==> config.mk <==
export PLATFORM = ihp-sg13g2
export DESIGN_NAME = half_duplex_pin_ctrl
export DESIGN_NICKNAME = d
export VERILOG_FILES = /design/src/rtl/half_duplex_pin_ctrl_pkg.sv /design/src/rtl/hdpc_bit_timer.sv /design/src/rtl/half_duplex_pin_ctrl.sv
export SDC_FILE = /design/constraint.sdc
export NUM_CORES = 1
export LEC_CHECK = 0
export BUFFER_PORTS_ARGS = -buffer_cell sg13g2_buf_2
export CORE_UTILIZATION = 45
export DETAILED_ROUTE_END_ITERATION = 6
export PLACE_DENSITY = 0.65
export SYNTH_ARGS = -nofsm -noshare
export SYNTH_HDL_FRONTEND = slang
export SYNTH_SLANG_ARGS = --single-unit
==> constraint.sdc <==
create_clock -name clk -period 1.45 [get_ports clk]
set_input_delay 0.29 -clock clk [delete_from_list [all_inputs] [get_ports clk]]
set_output_delay 0.29 -clock clk [all_outputs]
set_load 0.02 [all_outputs]
==> src/rtl/half_duplex_pin_ctrl_pkg.sv <==
// -----------------------------------------------------------------------------
// half_duplex_pin_ctrl_pkg
//   Shared definitions for the half-duplex pin sequencer: FSM state encodings,
//   the level the pin idles at, and the pad_oe polarity.
//   No ports; imported by half_duplex_pin_ctrl.
// -----------------------------------------------------------------------------
package half_duplex_pin_ctrl_pkg;

    typedef enum logic [2:0] {
        ST_IDLE = 3'd0,
        ST_TX   = 3'd1,
        ST_TURN = 3'd2,
        ST_RX   = 3'd3,
        ST_DONE = 3'd4
    } state_t;

    // Level presented on pad_out whenever no data bit is being sent.
    localparam logic IDLE_LEVEL = 1'b1;

    // pad_oe polarity: 1 means this block drives the pin.
    localparam logic OE_DRIVE   = 1'b1;
    localparam logic OE_RELEASE = 1'b0;

endpackage

==> src/rtl/hdpc_bit_timer.sv <==
// -----------------------------------------------------------------------------
// hdpc_bit_timer
//   Free-running BIT_DIV divider shared by the TX and RX phases.
//   Ports:
//     clk    in   system clock
//     rst    in   synchronous active-high reset
//     clear  in   hold the count at window cycle 0
//     tick   out  last cycle of the current bit window
//     mid    out  sample cycle of the window (cycle floor(BIT_DIV/2))
// -----------------------------------------------------------------------------
module hdpc_bit_timer #(
    parameter int BIT_DIV = 12
) (
    input  logic clk,
    input  logic rst,
    input  logic clear,
    output logic tick,
    output logic mid
);

    localparam int                CNT_W    = $clog2(BIT_DIV);
    localparam logic [CNT_W-1:0] CNT_LAST = CNT_W'(BIT_DIV - 1);
    localparam logic [CNT_W-1:0] CNT_MID  = CNT_W'(BIT_DIV / 2);

    logic [CNT_W-1:0] cnt;

    // NOTE: sequential state is always assigned with <= so every register
    // samples the pre-edge values of the others, independent of block order.
    always_ff @(posedge clk) begin
        if (rst || clear) begin
            cnt <= '0;
        end else if (cnt == CNT_LAST) begin
            cnt <= '0;
        end else begin
            cnt <= cnt + 1'b1;
        end
    end

    assign tick = (cnt == CNT_LAST);
    assign mid  = (cnt == CNT_MID);

endmodule

==> src/rtl/half_duplex_pin_ctrl.sv <==
// -----------------------------------------------------------------------------
// half_duplex_pin_ctrl
//   Sequencer in front of a tristate pad buffer. Shifts a word out MSB first,
//   optionally releases the pin for a turnaround gap, then samples a reply
//   word MSB first from the same pin.
//   Ports:
//     clk      in   system clock
//     rst      in   synchronous active-high reset
//     start    in   request pulse, honoured only while idle
//     tx_data  in   word to send, captured with start
//     rx_en    in   expect a reply, captured with start
//     busy     out  transaction in progress (TX, TURN, RX, DONE)
//     done     out  one-cycle completion pulse
//     rx_data  out  last received word
//     pad_out  out  pad buffer data input
//     pad_oe   out  pad buffer direction, 1 = drive the pin
//     pad_in   in   pin value from the pad buffer
// -----------------------------------------------------------------------------
module half_duplex_pin_ctrl #(
    parameter int DATA_WIDTH  = 8,
    parameter int BIT_DIV     = 12,
    parameter int TURN_CYCLES = 2
) (
    input  logic                  clk,
    input  logic                  rst,
    input  logic                  start,
    input  logic [DATA_WIDTH-1:0] tx_data,
    input  logic                  rx_en,
    output logic                  busy,
    output logic                  done,
    output logic [DATA_WIDTH-1:0] rx_data,
    output logic                  pad_out,
    output logic                  pad_oe,
    input  logic                  pad_in
);

    import half_duplex_pin_ctrl_pkg::*;

    localparam int                BIT_W     = $clog2(DATA_WIDTH + 1);
    localparam logic [BIT_W-1:0] BIT_LAST  = BIT_W'(DATA_WIDTH - 1);
    // A single turnaround cycle still needs a 1-bit counter.
    localparam int                TURN_W    = (TURN_CYCLES > 1) ? $clog2(TURN_CYCLES) : 1;
    localparam logic [TURN_W-1:0] TURN_LAST = TURN_W'(TURN_CYCLES - 1);

    state_t                  state;
    logic [BIT_W-1:0]        bit_cnt;
    logic [TURN_W-1:0]       turn_cnt;
    logic [DATA_WIDTH-1:0]   tx_shift;
    logic [DATA_WIDTH-1:0]   rx_shift;
    logic                    rx_en_q;

    logic [DATA_WIDTH-1:0]   tx_next;
    logic [DATA_WIDTH-1:0]   rx_next;
    logic                    timer_clear;
    logic                    tick;
    logic                    mid;

    // NOTE: every always_comb output gets a default first, so no path can
    // leave it unassigned and infer a latch.
    always_comb begin
        tx_next     = tx_shift << 1;
        rx_next     = rx_shift << 1;
        rx_next[0]  = pad_in;
        // The divider only runs in the bit-timed phases; holding it cleared
        // elsewhere means TX and RX both start at window cycle 0.
        timer_clear = 1'b1;
        if (state == ST_TX || state == ST_RX) begin
            timer_clear = 1'b0;
        end
    end

    hdpc_bit_timer #(
        .BIT_DIV (BIT_DIV)
    ) u_bit_timer (
        .clk   (clk),
        .rst   (rst),
        .clear (timer_clear),
        .tick  (tick),
        .mid   (mid)
    );

    always_ff @(posedge clk) begin
        if (rst) begin
            state    <= ST_IDLE;
            bit_cnt  <= '0;
            turn_cnt <= '0;
            tx_shift <= '0;
            rx_shift <= '0;
            rx_en_q  <= 1'b0;
            busy     <= 1'b0;
            done     <= 1'b0;
            rx_data  <= '0;
            pad_oe   <= OE_RELEASE;
            pad_out  <= IDLE_LEVEL;
        end else begin
            done <= 1'b0;
            case (state)
                ST_IDLE: begin
                    busy     <= 1'b0;
                    pad_oe   <= OE_RELEASE;
                    pad_out  <= IDLE_LEVEL;
                    bit_cnt  <= '0;
                    turn_cnt <= '0;
                    if (start) begin
                        tx_shift <= tx_data;
                        rx_shift <= '0;
                        rx_en_q  <= rx_en;
                        busy     <= 1'b1;
                        // First bit goes out together with taking the pin.
                        pad_oe   <= OE_DRIVE;
                        pad_out  <= tx_data[DATA_WIDTH-1];
                        state    <= ST_TX;
                    end
                end

                ST_TX: begin
                    if (tick) begin
                        if (bit_cnt == BIT_LAST) begin
                            bit_cnt <= '0;
                            pad_oe  <= OE_RELEASE;
                            pad_out <= IDLE_LEVEL;
                            if (rx_en_q) begin
                                state <= ST_TURN;
                            end else begin
                                done  <= 1'b1;
                                state <= ST_DONE;
                            end
                        end else begin
                            bit_cnt  <= bit_cnt + 1'b1;
                            tx_shift <= tx_next;
                            pad_out  <= tx_next[DATA_WIDTH-1];
                        end
                    end
                end

                ST_TURN: begin
                    if (turn_cnt == TURN_LAST) begin
                        turn_cnt <= '0;
                        state    <= ST_RX;
                    end else begin
                        turn_cnt <= turn_cnt + 1'b1;
                    end
                end

                ST_RX: begin
                    if (mid) begin
                        rx_shift <= rx_next;
                    end
                    if (tick) begin
                        if (bit_cnt == BIT_LAST) begin
                            bit_cnt <= '0;
                            done    <= 1'b1;
                            state   <= ST_DONE;
                            // With BIT_DIV=2 the last sample and the last tick
                            // coincide, so publish the post-sample word.
                            if (rx_en_q) begin
                                rx_data <= mid ? rx_next : rx_shift;
                            end
                        end else begin
                            bit_cnt <= bit_cnt + 1'b1;
                        end
                    end
                end

                ST_DONE: begin
                    busy  <= 1'b0;
                    state <= ST_IDLE;
                end

                default: begin
                    state <= ST_IDLE;
                end
            endcase
        end
    end

endmodule

==> results of run 1 <==
-- logic make-up (layout without fill, tap and decap cells) --
group	after synthesis	count (layout)	share of synthesized area, %
DFF	40	40	52.2
muxes	15	15	7.25
other	1	40	0.193
buffers and inverters	17	48	5.37
AOI/OAI and AO/OA	31	31	7.69
and+or+nand+nor	103	103	25.3
xor gates and xnor gates	5	5	1.93
-- registers in the layout (all words and copies together), names as in the netlist --
signal           flops
bit_cnt              4
rx_en_q              1
tx_shift             7
done                 1
state                3
u_bit_timer.cnt      4
pad_oe               1
pad_out              1
busy                 1
rx_shift             8
turn_cnt             1
rx_data              8
-- layout make-up --
class                   count  area [um2]  area share [%]
tie cells                  40         290            6.77
flip-flops and latches     40        1960            45.7
inverters                   3        16.3           0.381
clock buffers               9         131            3.05
multi-input cells         154        1580            37.0
repair buffers             36         305            7.11
-- through the flow --
| stage | setup WS [ps] | cells |
|---|---|---|
| 2_1_floorplan | 377 | 251 |
| 3_3_place_gp | 258 | 273 |
| 3_5_place_dp | 219 | 273 |
| 4_1_cts | 202 | 282 |
| 5_1_grt | 96.6 | 282 |
| 6_report | 216 | 282 |
-- power by group through the flow --
| stage | sequential (mW) | combinational, mW | clock (mW) |
|---|---|---|---|
| 6_report | 1.53 | 0.106 | 0.473 |
| 5_1_grt | 1.53 | 0.119 | 0.536 |
| 4_1_cts | 1.53 | 0.106 | 0.488 |
| 3_5_place_dp | 1.54 | 0.105 | 0 |
| 3_3_place_gp | 1.54 | 0.105 | 0 |
| 2_1_floorplan | 1.54 | 0.0762 | 0 |
-- final timing paths --
kind	slack, ps	depth (start not counted)	startpoint	to
max reg2reg	220	6	state[2]	rx_data[0]
min reg2reg	280	2	bit_cnt[3]	bit_cnt[3]
min	230	3	rx_en	rx_en_q
max	220	6	state[2]	rx_data[0]
-- worst max-delay path, cell delays in order, from the launching register on --
cell,delay (ps)
dfrbpq_1,240
nand2b_2,140
nor3_2,160
nand4_1,200
buf_1,170
nor2b_1,100
nor3_1,90
-- synth_stat cells --
cell type   n
nor2_1     17
tiehi       1
nand3_1    13
nand2b_1    1
nor3_1     23
and2_1      1
buf_16      1
a21o_1      2
nand2_2     1
nand4_1     1
and4_1      1
dfrbpq_1   40
buf_2       5
buf_4       5
mux2_1     15
a21oi_1    24
xor2_1      2
nand2_1    16
buf_1       3
nor2_2      1
nand3b_1    3
xnor2_1     3
or2_2       2
inv_1       3
nor3_2      5
nand2b_2    2
o21ai_1     5
or3_1       1
nor2b_1    13
or2_1       2
-- metal layers --
layer | part of all wire (%) | vias up | global-route usage (%)
Metal1 | - | 861 | -
Metal2 | 50 | 667 | 12.9
Metal3 | 50 | 6 | 9.19
Metal4 | 0.50 | 0 | 0
Metal5 | 0 | - | 0
==> summary.md, run 1 <==
| Metric | Value |
|---|---|
| Status | finished, final reports clean |
| Max-fanout violation count | 0 |
| Slew Viols, Final | 0 |
| Comb power frac | under 10% |
| Post-CTS setup buffer count | 0 |
| Die area | approximately 16000 um2 |
| Dpl hpwl | ~4200 um |
| Layout Utilization | approximately 54% |
| Port bufs | 24 |
| Crit Path Category | reg2reg |
| Largest net degree at the start of global routing | 9 |
| Cell variety after synth | 30 |
| Power share of the clock group | between 20% and 30% |
| Die Span Y | between 100 and 150 um |
| MaxCap Viol Count | 0 |
| Top Ports | 25 |
| Power Density | slightly below 500 nW/um2 |
| Metal2 Wirelength | around 2800 um |
| Routed wire per std cell | 19.9 um |
| Clock skew | slightly below 6 ps |
| Initial antenna violation count | 0 |
| Worst Setup End Kind | flip-flop |
| Routed Antenna Nets | 0 |
| DRT iter0 DRCs | 63 |
| PostCTS Resize Cnt | 0 |
| Synth warnings | 1 |
| Vias/cell | between 5 and 6 |
| Startpoint types | flip-flop |
| Peak supply drop | 0.00468 V |
| GP Congestion | between 0.4 and 0.5 |
| Min Clock Period, post-route | 1230 ps |
| Std-Cell Rows | 23 |
| Ratio of cells with drive above 1 in the final layout | 15.6% |
| Design area | ~4300 um2 |
| Commonest cells after routing, fill and taps aside | dfrbpq_1, tiehi, a21oi_1, buf_2, nor3_1 |
| Area grow syn2layout | 14.2% |
| Slew @ Worst Pin | 277 ps |
| Final-report hold violation count | 0 |
| RSZ-0062 raised after global routing | false |
| Hold_buf cts | 0 |
| FILL cells | roughly 460 |
| Setup-failing EPs final | 0 |
| TritonCTS buffer count | 9 |
| Chip Width | between 100 and 150 um |
| Post-synthesis sequential area ratio | ~52% |
| ANT cells | 0 |
| Core area | 7890 um2 |
| Vias in the first global route | between 1.5k and 2k |
| Clk buf depth | 2 |
| Root buf cell | buf_4 |
| Nets | approximately 300 |
| Achievable clock frequency | ~0.81 GHz |
| H-tree Lvls | 3 |
| Most area-hungry cell type in the Yosys netlist | dfrbpq_1 |
| Register clock-pin slew on the reported worst setup and hold paths | ~50 ps |
| Cells after Synth | 212 |
| Data required time at the worst endpoint | between 1500 and 2000 ps |
| Initial Util | a little under half |
| Leak | roughly 240 nW |
| Final period util | 85.1% |
| Final setup TNS | 0 ps |
| Worst-path maximum fanout | 8 |
| First-pass GRT wire length | around 9300 um |
| DRT Wirelength | ~5600 um |
| Sw frac | between 10% and 20% |
| Metal3 wire length | 2780 um |
| NetSw | ~320 uW |
| Flop pwr share | around 73% |
| CTS tree | done |
| Pre-antenna DRT Iters | 4 |
| Internal Power | ~1.8 mW |
| Share of the synthesized area in the top cell type | between 50% and 60% |
| Clock latency on the worst-skew pair | around 230 ps |
| Worst path arrival time | about 1300 ps |
| Clk sinks | 40 |
| Tapcells | 0 |
| DP Area | between 4000 and 5000 um2 |
| Via count | around 1.5k |
| Grt total ovfl | 0 |
| DR DRC count | 0 |
| #FFs+latches synth | 40 |
| Rel. slew slack | approximately nine tenths |
| Ranking of synthesized cells by area | dfrbpq_1, mux2_1, a21oi_1 |
| Total track usage | 5.42% |
| Routed wl Metal4 | about 28 um |
| Syn Area/Cell | about 18 um2 |
| Tot Pwr | about 2.1 mW |
| Mapped Area | 3750 um2 |
| WHS | around 230 ps |
| Hold WC Path Type | in2reg |
(Power assumes the default switching activity.)
==> inputs of run 2 (changes only) <==
Settings changed: BUFFER_PORTS_ARGS -buffer_cell sg13g2_buf_2 to -buffer_cell sg13g2_buf_4.
==> summary.md, run 2 (synthesis gave the netlist of run 1 again) <==
| Metric | Value |
|---|---|
| Status | finished, final reports clean |
| Die Span Y | 126 um (unchanged) |
| CTS tree | done |
| Inst Count DP | 276 (+1.1%) |
| Initial antenna violation count | 0 (unchanged) |
| DR DRC count | 0 (unchanged) |
| Slew Viols, Final | 0 (unchanged) |
| Final-report hold violation count | 0 (unchanged) |
| DRT iter0 DRCs | 103 (+63%) |
| Design area | 4460 um2 (+4.0%) |
| Biggest regs | rx_data: 8 flops, rx_shift: 8 flops, tx_shift: 7 flops |
| First-pass GRT wire length | 9490 um (+1.8%) |
| Hold Path Stages | 3 (unchanged) |
| PostCTS Resize Cnt | 0 (unchanged) |
| Startpoint types | flip-flop |
| Register clock-pin slew on the reported worst setup and hold paths | 40 ps (about the same) |
| Dpl hpwl | 4350 um (+2.9%) |
| Vias/cell | 5.47 (+0.63%) |
| Leak | 235 nW (-1.0%) |
| Rel. slew slack | 89.0% (about the same) |
| Final period util | 84.0% (-1.2 points) |
| Worst Setup End Kind | flip-flop |
| Std-Cell Rows | 23 (unchanged) |
| Worst path arrival time | 1300 ps (-30 ps) |
| DP Area | 4310 um2 (+3.8%) |
| GP Congestion | 0.470 (+0.15%) |
| RSZ-0062 raised after global routing | false |
| Max-fanout violation count | 0 (unchanged) |
| Ratio of cells with drive above 1 in the final layout | 16.4% (+0.77 points) |
| Routed Antenna Nets | 0 (unchanged) |
| Worst Setup Slack, final | 233 ps (+16.7 ps) |
| Data required time at the worst endpoint | 1540 ps (about the same) |
| Achievable clock frequency | 0.821 GHz (+1.4%) |
| ANT cells | 0 (unchanged) |
| Min Clock Period, post-route | 1220 ps (-16.7 ps) |
| Chip Width | 126 um (unchanged) |
| Nets | 302 (+1.7%) |
| Total track usage | 5.54% (+0.12 points) |
| Peak supply drop | 0.00300 V (-36%) |
| Core area | 7890 um2 (unchanged) |
| Worst R2R Path Depth | 7 (+1) |
| Crit Path Category | reg2reg |
| Layout Utilization | 56.5% (+2.2 points) |
| Final setup TNS | 0 ps (unchanged) |
| Tot Pwr | 2.11 mW (+0.41%) |
| Port bufs | 24 (unchanged) |
| Dpl ws | 163 ps (-56.3 ps) |
| Hold WC Path Type | in2reg |
| Slew @ Worst Pin | 276 ps (-0.616 ps) |
| Commonest cells after routing, fill and taps aside | dfrbpq_1, tiehi, buf_4, a21oi_1, nor3_1 |
| Initial Util | 47.6% (unchanged) |
| TritonCTS buffer count | 9 (unchanged) |
| Clock skew | 3.69 ps (-2.27 ps) |
| H-tree Lvls | 3 (unchanged) |
| Top Ports | 25 (unchanged) |
| Worst-path maximum fanout | 8 (unchanged) |
| Pre-antenna DRT Iters | 4 (unchanged) |
| Clk sinks | 40 (unchanged) |
| DRT Wirelength | 5700 um (+1.8%) |
| WHS | 232 ps (+0.124 ps) |
| Clk buf depth | 2 (unchanged) |
| Largest net degree at the start of global routing | 9 (unchanged) |
| Area grow syn2layout | 18.8% |
| Via count | 1571 (+2.4%) |
| MaxCap Viol Count | 0 (unchanged) |
| Grt total ovfl | 0 (unchanged) |
| Setup-failing EPs final | 0 (unchanged) |
| Routed wire per std cell | 19.9 um (about the same) |
| Vias in the first global route | 1671 (+2.4%) |
| Die area | 16000 um2 (unchanged) |
| Root buf cell | buf_4 |
| Tapcells | 0 (unchanged) |
| Finished Layout Cells | 287 (+1.8%) |
| Clock latency on the worst-skew pair | 230 ps (about the same) |
| Power Density | 474 nW/um2 (-3.5%) |
run 2: layer usage:
layer | vias up | share of wire [%] | routed length [um] | track usage, %
Metal3 | 15 | 48 | 2760 | 9.28
Metal1 | 870 | - | - | -
Metal5 | - | 0 | 0 | 0
Metal4 | 0 | 1.1 | 60 | 0
Metal2 | 686 | 51 | 2880 | 13.3
run 2: path summary, 6_finish.rpt:
path                                 start          to  slack, ps
worst max-delay path              state[2]  rx_data[3]        230
worst min-delay path                 rx_en     rx_en_q        230
worst max register to register    state[2]  rx_data[3]        230
worst min register to register  bit_cnt[3]  bit_cnt[3]        280
run 2: repair_timing:
| action | 4_1_cts | 5_1_grt |
|---|---|---|
| setup endpoints to repair | 0 | 3 |
| hold buffers | 0 | 0 |
| setup buffers | 0 | 2 |
run 2: power by group:
| part | switching [mW] | internal, mW |
|---|---|---|
| Sequential | 0.0106 | 1.52 |
| Combinational | 0.0615 | 0.0550 |
| Clock | 0.243 | 0.227 |
| Total | 0.315 | 1.80 |
run 2: area by class of cell:
type                    instances  area [um2]
multi-input cells             154        1580
inverters                       3        16.3
flip-flops and latches         40        1960
clock buffers                   9         131
tie cells                      40         290
repair buffers                 41         477
fillers                       431        3430
run 2: critical path: stages, from the launching register on:
cell	delay [ps]
dfrbpq_1	240
nand2b_2	150
nor3_2	170
nand4_1	120
buf_2	110
buf_1	100
nor2b_1	80
nor3_1	110
==> inputs of run 3 (changes only) <==
Clock period 1.45 ns to 1.25 ns, I/O delays scaled along.
==> summary.md, run 3 (synthesis gave the netlist of run 1 again) <==
| Metric | Value |
|---|---|
| FF-to-FF End | rx_data[1] |
| Clock latency on the worst-skew pair | 220 ps (about the same) |
| Area grow syn2layout | 19.8% |
| Via count | 1573 (+0.13%) |
| Hold Path Stages | 2 (-1) |
| Power Density | 545 nW/um2 (+15%) |
| Hold_buf cts | 0 (unchanged) |
| Design area | 4490 um2 (+0.81%) |
| Max-fanout violation count | 0 (unchanged) |
| DRT iter0 DRCs | 83 (-19%) |
| Slowest-stage cell, CP | dfrbpq_1 |
| Nets | 307 (+1.7%) |
| Final period util | 89.7% (+5.8 points) |
| FILL cells | 459 (+6.5%) |
| Core area | 7890 um2 (unchanged) |
| Slew @ Worst Pin | 274 ps (-1.85 ps) |
| Origin of the critical flop-to-flop path | u_bit_timer.cnt[2] |
| Critical Path, Cell by Cell | nor2b_1, nand3b_1, buf_2, mux2_1, nor2_1, nor3_1 |
| GP Congestion | 0.471 (+0.30%) |
| TritonCTS buffer count | 9 (unchanged) |
| Port bufs | 24 (unchanged) |
| Final setup TNS | 0 ps (unchanged) |
| Clk buf depth | 2 (unchanged) |
| Achievable clock frequency | 0.891 GHz (+8.5%) |
| Top Ports | 25 (unchanged) |
| Leak | 228 nW (-3.1%) |
| Pre-antenna DRT Iters | 4 (unchanged) |
| Worst min-delay path endpoint | rx_data[0] |
| Total track usage | 5.68% (+0.14 points) |
| First-pass GRT wire length | 9830 um (+3.6%) |
| Register clock-pin slew on the reported worst setup and hold paths | 40 ps (about the same) |
| Crit path largest cell delay | 210 ps (-30 ps) |
| Vias/cell | 5.39 (-1.6%) |
| DP Area | 4360 um2 (+1.1%) |
| Chip Width | 126 um (unchanged) |
| Grt total ovfl | 0 (unchanged) |
| Biggest regs | rx_data: 8 flops, rx_shift: 8 flops, tx_shift: 7 flops |
| Hold WC Path Type | in2reg |
| R2R Setup Slk | 130 ps (-100 ps) |
| Die Span Y | 126 um (unchanged) |
| CP delay by family, top | simple AND/OR/NAND/NOR gates |
| Worst-path maximum fanout | 8 (unchanged) |
| WHS | 186 ps (-46.2 ps) |
| Std-Cell Rows | 23 (unchanged) |
| Ratio of cells with drive above 1 in the final layout | 16.1% (-0.28 points) |
| Clock skew | 6.08 ps (+2.39 ps) |
| Initial antenna violation count | 0 (unchanged) |
| Worst Setup Slack, final | 128 ps (-104 ps) |
| Worst path arrival time | 1220 ps (-80 ps) |
| Worst Setup End Kind | flip-flop |
| Tot Pwr | 2.45 mW (+16%) |
| Largest net degree at the start of global routing | 9 (unchanged) |
| Data required time at the worst endpoint | 1350 ps (-190 ps) |
| Worst R2R Path Depth | 6 (-1) |
| PostCTS Resize Cnt | 0 (unchanged) |
| Min Clock Period, post-route | 1120 ps (-95.6 ps) |
| WP buf/inv | 1 (-1) |
| Setup-failing EPs final | 0 (unchanged) |
| Dpl hpwl | 4620 um (+6.2%) |
| Root buf cell | buf_4 |
| Startpoint types | flip-flop |
| Routed wire per std cell | 20.4 um (+2.5%) |
| Initial Util | 47.6% (unchanged) |
| DRT Wirelength | 5940 um (+4.2%) |
| Crit Path Category | reg2reg |
| H-tree Lvls | 3 (unchanged) |
| Dpl ws | 95.3 ps (-67.6 ps) |
| RSZ-0062 raised after global routing | false |
| Peak supply drop | 0.00401 V (+34%) |
| Status | finished, final reports clean |
| Final-report hold violation count | 0 (unchanged) |
| Post-CTS setup buffer count | 0 (unchanged) |
| CTS tree | done |
| Hold Startpoint | rst |
| Commonest cells after routing, fill and taps aside | dfrbpq_1, tiehi, buf_4, a21oi_1, nor3_1 |
| Clk sinks | 40 (unchanged) |
| Die area | 16000 um2 (unchanged) |
| Rel. slew slack | 89.1% (about the same) |
| MaxCap Viol Count | 0 (unchanged) |
| ANT cells | 0 (unchanged) |
| Slew Viols, Final | 0 (unchanged) |
| Vias in the first global route | 1679 (+0.48%) |
| DR DRC count | 0 (unchanged) |
| Routed Antenna Nets | 0 (unchanged) |
| Tapcells | 0 (unchanged) |
[run 3: cell types whose count changed in the layout (fill, tap and decap cells not counted)]
| cell | change |
|---|---|
| buf_1 | +5 |
[run 3: layer usage]
layer	track usage (%)	wire, um
Metal2	13.7	3070
Metal3	9.50	2780
Metal4	0	98
Metal5	0	0
[run 3: area by class of cell]
class / instances / area [um2] / area share [%]
Inverter: 3 / 16.3 / 0.363
Multi-Input combinational cell: 154 / 1580 / 35.2
Tie cell: 40 / 290 / 6.46
Clock buffer: 9 / 131 / 2.91
Timing Repair Buffer: 46 / 513 / 11.4
Sequential cell: 40 / 1960 / 43.6
[run 3: report_power, final]
group	total [mW]	switching [mW]	internal, mW
registers	1.77	0.0112	1.76
clock network	0.540	0.276	0.264
logic	0.141	0.0758	0.0652
total	2.45	0.363	2.09
[run 3: per-stage QoR]
step | util [%] | cells
after global routing | 57.0 | 292
after floorplan | - | 251
after CTS | 56.9 | 291
final | 57.0 | 292
after detailed placement | 55.2 | 282
after global placement | 55.2 | 282
[run 3: how the worst max path moves through the flow]
stage                       startpoint          to  slack, ps  cells past startpoint
floorplan                     state[2]  rx_data[5]        180                      7
global placement    u_bit_timer.cnt[0]  rx_data[4]        170                      6
detailed placement  u_bit_timer.cnt[0]  rx_data[7]        100                      6
CTS                 u_bit_timer.cnt[0]  rx_data[7]         80                      6
global route        u_bit_timer.cnt[0]  rx_data[2]         20                      7
finish              u_bit_timer.cnt[2]  rx_data[1]        130                      6
